## config.mk

```make
export PLATFORM = asap7
export DESIGN_NAME = regfile_sb
export DESIGN_NICKNAME = d
export VERILOG_FILES = /design/src/rtl/regfile_pkg.sv /design/src/rtl/regfile_rd_port.sv /design/src/rtl/regfile_sb.sv
export SDC_FILE = /design/constraint.sdc
export NUM_CORES = 1
export LEC_CHECK = 0
export ABC_CLOCK_PERIOD_IN_PS = 496
export BUFFER_PORTS_ARGS = -buffer_cell BUFx2_ASAP7_75t_R
export CORE_ASPECT_RATIO = 1.5
export CORE_MARGIN = 1
export CORE_UTILIZATION = 50
export CORNER = WC
export CTS_CLUSTER_DIAMETER = 30
export DETAILED_ROUTE_END_ITERATION = 10
export PLACE_DENSITY_LB_ADDON = 0.25
export SLEW_MARGIN = 20
export SYNTH_ARGS = -nofsm -noshare
export SYNTH_HDL_FRONTEND = slang
export SYNTH_SLANG_ARGS = --single-unit
```

## constraint.sdc

```tcl
# times in ps, capacitances in fF
create_clock -name clk -period 496 [get_ports clk]
set_clock_uncertainty 5 [all_clocks]
set_input_delay 124 -clock clk [delete_from_list [all_inputs] [get_ports clk]]
set_output_delay 124 -clock clk [all_outputs]
set_load 2 [all_outputs]
```

## src/rtl/regfile_pkg.sv

```systemverilog
// Shared defaults and read-port array typedefs for the scoreboarded register file.
package regfile_pkg;

  localparam int unsigned DEF_ADDR_BITS = 3;
  localparam int unsigned DEF_DATA_BITS = 8;
  localparam int unsigned DEF_RD_PORTS  = 2;
  localparam int unsigned DEF_ZERO_REG  = 0;
  localparam int unsigned MAX_RD_PORTS  = 4;

  typedef logic [DEF_RD_PORTS-1:0][DEF_ADDR_BITS-1:0] rd_addr_arr_t;
  typedef logic [DEF_RD_PORTS-1:0][DEF_DATA_BITS-1:0] rd_data_arr_t;

endpackage

```

## src/rtl/regfile_rd_port.sv

```systemverilog
// One combinational read port: register/busy mux, plus same-cycle write forwarding
// when REGFILE_BYPASS_EN is defined.
module regfile_rd_port
  import regfile_pkg::*;
#(
  parameter int unsigned ADDR_BITS = DEF_ADDR_BITS,
  parameter int unsigned DATA_BITS = DEF_DATA_BITS,
  parameter int unsigned ZERO_REG  = DEF_ZERO_REG
) (
  input  logic [ADDR_BITS-1:0]                          rd_addr,
  input  logic                                          rd_enable,
  input  logic [(1<<ADDR_BITS)-1:0][DATA_BITS-1:0]      regs,
  input  logic [(1<<ADDR_BITS)-1:0]                     busy_mask,
  input  logic                                          wr_active,
  input  logic [ADDR_BITS-1:0]                          wr_addr,
  input  logic [DATA_BITS-1:0]                          wr_data,
  output logic [DATA_BITS-1:0]                          rd_data,
  output logic                                          rd_busy
);

  always_comb begin
    rd_data = '0;
    rd_busy = 1'b0;
    if (rd_enable) begin
      rd_data = regs[rd_addr];
      rd_busy = busy_mask[rd_addr];
`ifdef REGFILE_BYPASS_EN
      // Forward the in-flight write; a hardwired-zero r0 is never forwarded.
      if (wr_active && (wr_addr == rd_addr) && !((ZERO_REG != 0) && (rd_addr == '0))) begin
        rd_data = wr_data;
        rd_busy = 1'b0;
      end
`endif
    end
  end

`ifndef REGFILE_BYPASS_EN
  logic unused_wr;
  assign unused_wr = ^{wr_active, wr_addr, wr_data};
`endif

endmodule

```

## src/rtl/regfile_sb.sv

```systemverilog
// Register file with a per-register pending-write scoreboard and RD_PORTS read ports.
// Optional same-cycle write forwarding is enabled by defining REGFILE_BYPASS_EN.
module regfile_sb
  import regfile_pkg::*;
#(
  parameter int unsigned ADDR_BITS = DEF_ADDR_BITS,
  parameter int unsigned DATA_BITS = DEF_DATA_BITS,
  parameter int unsigned RD_PORTS  = DEF_RD_PORTS,
  parameter int unsigned ZERO_REG  = DEF_ZERO_REG
) (
  input  logic                                  clk,
  input  logic                                  reset,
  input  logic [RD_PORTS-1:0][ADDR_BITS-1:0]    rd_addr,
  input  logic [RD_PORTS-1:0]                   rd_enable,
  output logic [RD_PORTS-1:0][DATA_BITS-1:0]    rd_data,
  output logic [RD_PORTS-1:0]                   rd_busy,
  input  logic [ADDR_BITS-1:0]                  wr_addr,
  input  logic                                  wr_enable,
  input  logic [DATA_BITS-1:0]                  wr_data,
  input  logic [ADDR_BITS-1:0]                  rsv_addr,
  input  logic                                  rsv_enable,
  output logic                                  rsv_ack,
  output logic [(1<<ADDR_BITS)-1:0]             busy_mask
);

  localparam int unsigned DEPTH = 1 << ADDR_BITS;

  logic [DEPTH-1:0][DATA_BITS-1:0] regs_q, regs_d;
  logic [DEPTH-1:0]                busy_q, busy_d;
  logic                            wr_to_zero, rsv_to_zero, wr_active;

  // Next-state: a write clears its busy bit, an accepted reservation then sets its own.
  always_comb begin
    wr_to_zero  = (ZERO_REG != 0) && (wr_addr == '0);
    rsv_to_zero = (ZERO_REG != 0) && (rsv_addr == '0);
    wr_active   = wr_enable && !reset;
    rsv_ack     = 1'b0;
    regs_d      = regs_q;
    busy_d      = busy_q;
    if (!reset) begin
      rsv_ack = rsv_enable &&
                (!busy_q[rsv_addr] || (wr_enable && (wr_addr == rsv_addr)));
      if (wr_enable) begin
        if (!wr_to_zero) regs_d[wr_addr] = wr_data;
        busy_d[wr_addr] = 1'b0;
      end
      if (rsv_ack && !rsv_to_zero) busy_d[rsv_addr] = 1'b1;
    end
  end

  always_ff @(posedge clk) begin
    if (reset) begin
      regs_q <= '0;
      busy_q <= '0;
    end else begin
      regs_q <= regs_d;
      busy_q <= busy_d;
    end
  end

  assign busy_mask = busy_q;

  for (genvar p = 0; p < RD_PORTS; p++) begin : g_rd
    regfile_rd_port #(
      .ADDR_BITS (ADDR_BITS),
      .DATA_BITS (DATA_BITS),
      .ZERO_REG  (ZERO_REG)
    ) u_rd_port (
      .rd_addr   (rd_addr[p]),
      .rd_enable (rd_enable[p]),
      .regs      (regs_q),
      .busy_mask (busy_q),
      .wr_active (wr_active),
      .wr_addr   (wr_addr),
      .wr_data   (wr_data),
      .rd_data   (rd_data[p]),
      .rd_busy   (rd_busy[p])
    );
  end

endmodule
```

==> flow_summary.yaml, run 1 <==
run_status:
  status: "finished with violations"
  violations: "setup timing"
routing:
  routed-via-count: 5400
  drtIter0Drc: 211
  wire_per_inst_microns: 2.164
  wl_m2_microns: 572
  drt_pass1_iterations: 4
  drcViolationCount: 0
  ant_nets: 0
  wl_m4_microns: 168
  viasPerCell: 7.317
  wl_m3_microns: 817
  wirelength_microns: 1597
global_route:
  grt_max_degree: 79
  grt_pass1_wl_microns: 2477
  grt_pass1_vias: 4880
  grt_usage_pct: 9.879
  grt_overflow_total: 0
setup_path:
  rr_endpoint: "busy_mask[4]$_SDFF_PP0_"
  crit_fanout: 2
  worstPathRequired_ps: 367
  cp-end-kind: "output port"
  endpoint: "rsv_ack"
  startpoint_type: "flop"
  r2r_cells: 6
  crit_start: "busy_mask[3]$_SDFF_PP0_"
  r2r-start: "busy_mask[3]$_SDFF_PP0_"
  r2r_slack_ps: 121
  worstSetupPathType: "flop to output port"
  arrival_ps: 405
layout:
  fin_nets: 653
  syn_to_final_growth_pct: 8.901
  layoutNonFillerInstCount: 738
  design_area_sq_um: 77.77
  num_antenna_cells: 0
  drive_gt1_share_pct: 45.73
  num-fill-cells: 744
sta:
  timing.slew.headroom_pct: 61.48
  fin_crit_sh_pct: 107.7
  setup_viol: 19
  rsz0062_at_grt: "yes"
  fin_ws_ps: -38.17
  slew_viol_final: 0
  min_period_ps: 534.2
  finalHoldViolations: 0
  max_freq_mhz: 1872
  worst_slew_pin_slew_ps: 123.3
  timing.setup.tns_ps: -557.8
clock_tree:
  clock_sinks: 72
  clk_path_buf_depth: 2
  cts_hold_buf: 0
  ctsRootBufferMaster: "BUFx4"
  insertion_delay_ps: 91
  clk_pin_slew_ps: 34
  cts_made_buffers: 9
  htree_num_levels: 3
  cts_tree: "done"
placed_design:
  placed_cells: 697
  place_ws_ps: -50.69
  dp_hpwl_microns: 1144
  io_buffers: 52
  dpl_cell_area_sq_um: 71.53
  gp_congestion: 0.5816
min_path:
  hp-class: "input port to flop"
synthesis:
  yosysTopAreaCell: "DFFHQNx1"
  synth_seq_area_share_pct: 29.40
  synth_ff_type: "DFFHQNx1"
  yosys_register_bits: 72
  synthesis.nets: 662
  avgSynthCellArea_sq_um: 0.1123
  ys_warn_count: 1
  yosys-top-cells-count: "OA211x2, NAND2x1, BUFx2"
  yosys.cell_types.count: 27
  yosysTopAreaCellShare_pct: 29.40
  syn_area_sq_um: 71.41
  yosysMostFrequentCell: "OA211x2"
  synth_area_leaders: "DFFHQNx1, OA211x2, NAND2x1"
  async_reset_ff_share_pct: 0
  syn_inst: 636
power_and_ir_drop:
  p_leak_nw: 1039
  swShare_pct: 25.71
  power_w: 0.0003274
  p_per_area_mw_per_mm2: 4209
  pwr-share-clk_pct: 32.9
  internal_power_w: 0.0002422
  seq_power_share_pct: 44.7
  vdd_drop_max_v: 0.001636
  combPwrFrac_pct: 22.4
  p_sw_w: 0.00008416
floorplanning:
  core_sq_um: 139.1
  die_h_microns: 16.64
  dieArea_sq_um: 195.6
  die_w_microns: 11.76
  num_rows: 53
  initial_core_util_pct: 51.34
  pin_count: 53
flow_run:
  cap_violations: 0
-- per-stage QoR --
stage	utilization (%)	hold WS, ps
after global placement	51.43	115.3
after CTS	55.82	88.91
after floorplan	-	124.5
after global routing	55.91	85.32
final	55.91	89.95
after detailed placement	51.43	114.9
-- how the worst min path moves through the flow --
stage	start	end	slack (ps)	cells after the start
4_1_cts	wr_data[5]	regs_q[53]$_SDFFE_PP0P_	89	2
5_1_grt	wr_data[4]	regs_q[60]$_SDFFE_PP0P_	85	2
3_3_place_gp	busy_mask[0]$_SDFF_PP0_	busy_mask[0]$_SDFF_PP0_	115	2
2_1_floorplan	busy_mask[4]$_SDFF_PP0_	busy_mask[4]$_SDFF_PP0_	124	2
3_5_place_dp	busy_mask[0]$_SDFF_PP0_	busy_mask[0]$_SDFF_PP0_	115	2
6_report	wr_data[6]	regs_q[62]$_SDFFE_PP0P_	90	2
-- critical path: stages (launching register included) --
cell,delay [ps]
DFFHQNx1,88
AND2x4,38
AO21x1,32
OA33x2,60
AO21x2,41
AND3x1,26
BUFx3,29
-- logic make-up after synthesis --
logic type,share of synthesized area (%)
xor gates and xnor gates,0.6737
buffers and inverters,18.42
and+or+nand+nor,23.25
DFF,29.40
AOI/OAI and AO/OA,28.26
-- registers in the layout, summed over array words and instances, names as in the netlist --
| signal | count |
|---|---|
| regs_q | 64 |
| busy_mask | 8 |
-- cell type report --
class                      count  area [sq um]  share of cell area [%]
clock buffer                  16         2.100                   2.700
inverter                      55         2.522                   3.243
multi-input combinational    371         37.27                   47.92
sequential                    72         21.00                   27.00
tap                          106         3.091                   3.975
timing repair buffer         118         11.80                   15.17
-- repair_timing --
item | in CTS | in global routing
gates resized for setup | 54 | 1
pin swaps | 42 | 39
gates cloned | 6 | 0
setup buffers | 18 | 1
endpoints found under the setup margin | 19 | 19
-- layout by cell type, fill, tap and decap left out, drive strengths merged --
| cell type | instances |
|---|---|
| NAND2 | 124 |
| OR3 | 30 |
| AND3 | 5 |
| AND5 | 3 |
| OR5 | 1 |
| OA21 | 1 |
| NOR2 | 16 |
| DFFHQN | 72 |
| AND2 | 4 |
| BUF | 134 |
| AND4 | 3 |
| OA33 | 1 |
| AO33 | 1 |
| AO32 | 7 |
| XNOR2 | 3 |
| AO21 | 34 |
| OA211 | 137 |
| INV | 55 |
| OR4 | 1 |
-- power groups by stage --
| stage | registers (W) | clock network [W] | logic (W) |
|---|---|---|---|
| finish | 0.000146 | 0.000108 | 0.0000734 |
| global route | 0.000147 | 0.000112 | 0.0000764 |
| CTS | 0.000146 | 0.000108 | 0.0000728 |
| detailed placement | 0.000152 | 0 | 0.0000645 |
| global placement | 0.000152 | 0 | 0.0000638 |
| floorplan | 0.000151 | 0 | 0.0000581 |
-- routing by layer --
metal | GRT usage (%) | up-vias | share of wire (%)
M3 | 20.82 | 376 | 51
M1 | - | 2093 | -
M5 | 2.506 | 0 | 2.4
M6 | 0 | 0 | 0
M7 | 0 | - | 0
M4 | 2.688 | 30 | 11
M2 | 21.83 | 2901 | 36
(Power assumes the default switching activity.)
==> inputs of run 2 (changes only) <==
- CORE_UTILIZATION: 50 -> 54
==> flow_summary.yaml, run 2 (synthesized netlist as in run 1, its figures left out) <==
layout:
  largest_reg_flops: 64
  drive_gt1_share_pct: 45.64
  num-fill-cells: 708
  num_antenna_cells: 0
  final_cell_mix: "OA211x2, NAND2x1, BUFx2, DFFHQNx1, INVx1"
  syn_to_final_growth_pct: 8.391
  top_register: "regs_q"
  layoutNonFillerInstCount: 733
  fin_nets: 652
  layout_commonest_cell: "OA211x2"
power_and_ir_drop:
  p_sw_w: 0.00008536
  power_w: 0.0003257
  vdd_drop_max_v: 0.001241
  pwr-share-clk_pct: 32.7
  swShare_pct: 26.20
  p_leak_nw: 1033
  seq_power_share_pct: 44.9
  combPwrFrac_pct: 22.4
  internal_power_w: 0.0002393
  p_per_area_mw_per_mm2: 4208
setup_path:
  worstSetupPathType: "flop to output port"
  cp-end-kind: "output port"
  r2r_slack_ps: 61
  cpMaxStageDelayCell: "DFFHQNx1"
  crit_fanout: 2
  startpoint_type: "flop"
  path_cells: "AND2x4 > AO21x1 > OA33x2 > AO21x2 > AND3x1 > BUFx3"
  crit_start: "busy_mask[3]$_SDFF_PP0_"
  r2r-start: "busy_mask[3]$_SDFF_PP0_"
  arrival_ps: 411
  r2r_cells: 8
  rr_endpoint: "busy_mask[4]$_SDFF_PP0_"
  worstPathRequired_ps: 367
  max_stage_delay_ps: 89
floorplanning:
  die_w_microns: 11.39
  num_rows: 51
  core_sq_um: 128.6
  pin_count: 53
  dieArea_sq_um: 183.2
  die_h_microns: 16.08
  initial_core_util_pct: 55.51
placed_design:
  io_buffers: 52
  placed_cells: 691
  dp_hpwl_microns: 1132
  place_ws_ps: -49.84
  gp_congestion: 0.5897
routing:
  viasPerCell: 7.405
  drtIter0Drc: 139
  wl_m4_microns: 174
  wirelength_microns: 1592
  drt_pass1_iterations: 4
  routed-via-count: 5428
  ant_nets: 0
  drcViolationCount: 0
  wl_m2_microns: 570
  wire_per_inst_microns: 2.172
  wl_m3_microns: 800
sta:
  fin_crit_sh_pct: 108.9
  slew_viol_final: 0
  setup_viol: 19
  min_period_ps: 540.4
  fin_ws_ps: -44.39
  timing.slew.headroom_pct: 53.39
  finalHoldViolations: 0
  max_freq_mhz: 1851
  worst_slew_pin_slew_ps: 149.2
  timing.setup.tns_ps: -603.4
  rsz0062_at_grt: "yes"
global_route:
  grt_pass1_vias: 4892
  grt_pass1_wl_microns: 2464
  grt_max_degree: 37
  grt_usage_pct: 10.66
  grt_overflow_total: 0
clock_tree:
  cts_hold_buf: 0
  cts_tree: "done"
  clk_pin_slew_ps: 33
  htree_num_levels: 3
  clk_path_buf_depth: 2
  clock_sinks: 72
  ctsRootBufferMaster: "BUFx4"
  insertion_delay_ps: 92
  cts_made_buffers: 9
flow_run:
  cap_violations: 0
min_path:
  whs_path_depth: 2
  hp-class: "input port to flop"
  hold_end: "regs_q[59]$_SDFFE_PP0P_"
  hold_start: "wr_data[3]"
run_status:
  status: "finished with violations"
  violations: "setup timing"
## run 2: changes by cell type in the layout (fill, tap and decap cells not counted)
cell / delta
BUFx4f: +2
BUFx2: +4
BUFx10: -1
BUFx6f: -1
INVx3: +1
INVx2: -1
BUFx3: -5
## run 2: how the worst max path moves through the flow
stage,endpoint,slack [ps],cells past startpoint
3_3_place_gp,rd_data[6],-48,7
6_report,rsv_ack,-44,6
2_1_floorplan,rd_data[11],5,6
3_5_place_dp,rd_data[6],-50,7
5_1_grt,rsv_ack,-60,6
4_1_cts,rsv_ack,-45,6
## run 2: per-layer routing
layer | vias up | share of wire [%] | track usage (%)
M2 | 2890 | 36 | 24.05
M3 | 410 | 50 | 21.65
M5 | 0 | 3.0 | 3.402
M7 | - | 0 | 0
M6 | 0 | 0 | 0
M1 | 2091 | - | -
M4 | 37 | 11 | 2.692
## run 2: worst max-delay path, delay by kind of cell, from the launching register on
family / cells / cell delay, ps
flops: 1 / 89
compound gates: 3 / 135
buf+inv: 1 / 30
simple gates: 2 / 66
## run 2: power groups by stage
| stage | clock network [W] | logic [W] | registers (W) |
|---|---|---|---|
| after floorplan | 0 | 0.0000581 | 0.000151 |
| after global placement | 0 | 0.0000637 | 0.000152 |
| after detailed placement | 0 | 0.0000644 | 0.000152 |
| after CTS | 0.000107 | 0.0000719 | 0.000146 |
| after global routing | 0.000111 | 0.0000760 | 0.000147 |
| final | 0.000106 | 0.0000730 | 0.000146 |
## run 2: area by class of cell
type | count | area (sq um) | share of cell area, %
Clock buffer | 16 | 2.056 | 2.656
Inverter | 55 | 2.537 | 3.277
Multi-Input combinational cell | 371 | 37.27 | 48.14
Sequential cell | 72 | 21.00 | 27.12
Tap cell | 102 | 2.974 | 3.843
Timing Repair Buffer | 117 | 11.58 | 14.96
## run 2: metrics by stage
step / hold WS (ps) / cell area (sq um) / utilization (%)
2_1_floorplan: 124.5 / 72.10 / -
3_5_place_dp: 116.6 / 71.34 / 55.46
4_1_cts: 85.52 / 76.94 / 59.81
6_report: 88.10 / 77.41 / 60.17
5_1_grt: 82.41 / 77.41 / 60.17
3_3_place_gp: 115.8 / 71.34 / 55.46
## run 2: what timing repair did
item / in CTS / in global routing
setup endpoints to repair: 19 / 19
gates resized for setup: 49 / 3
gates cloned: 6 / 0
pin swaps: 34 / 34
setup buffers: 17 / 3
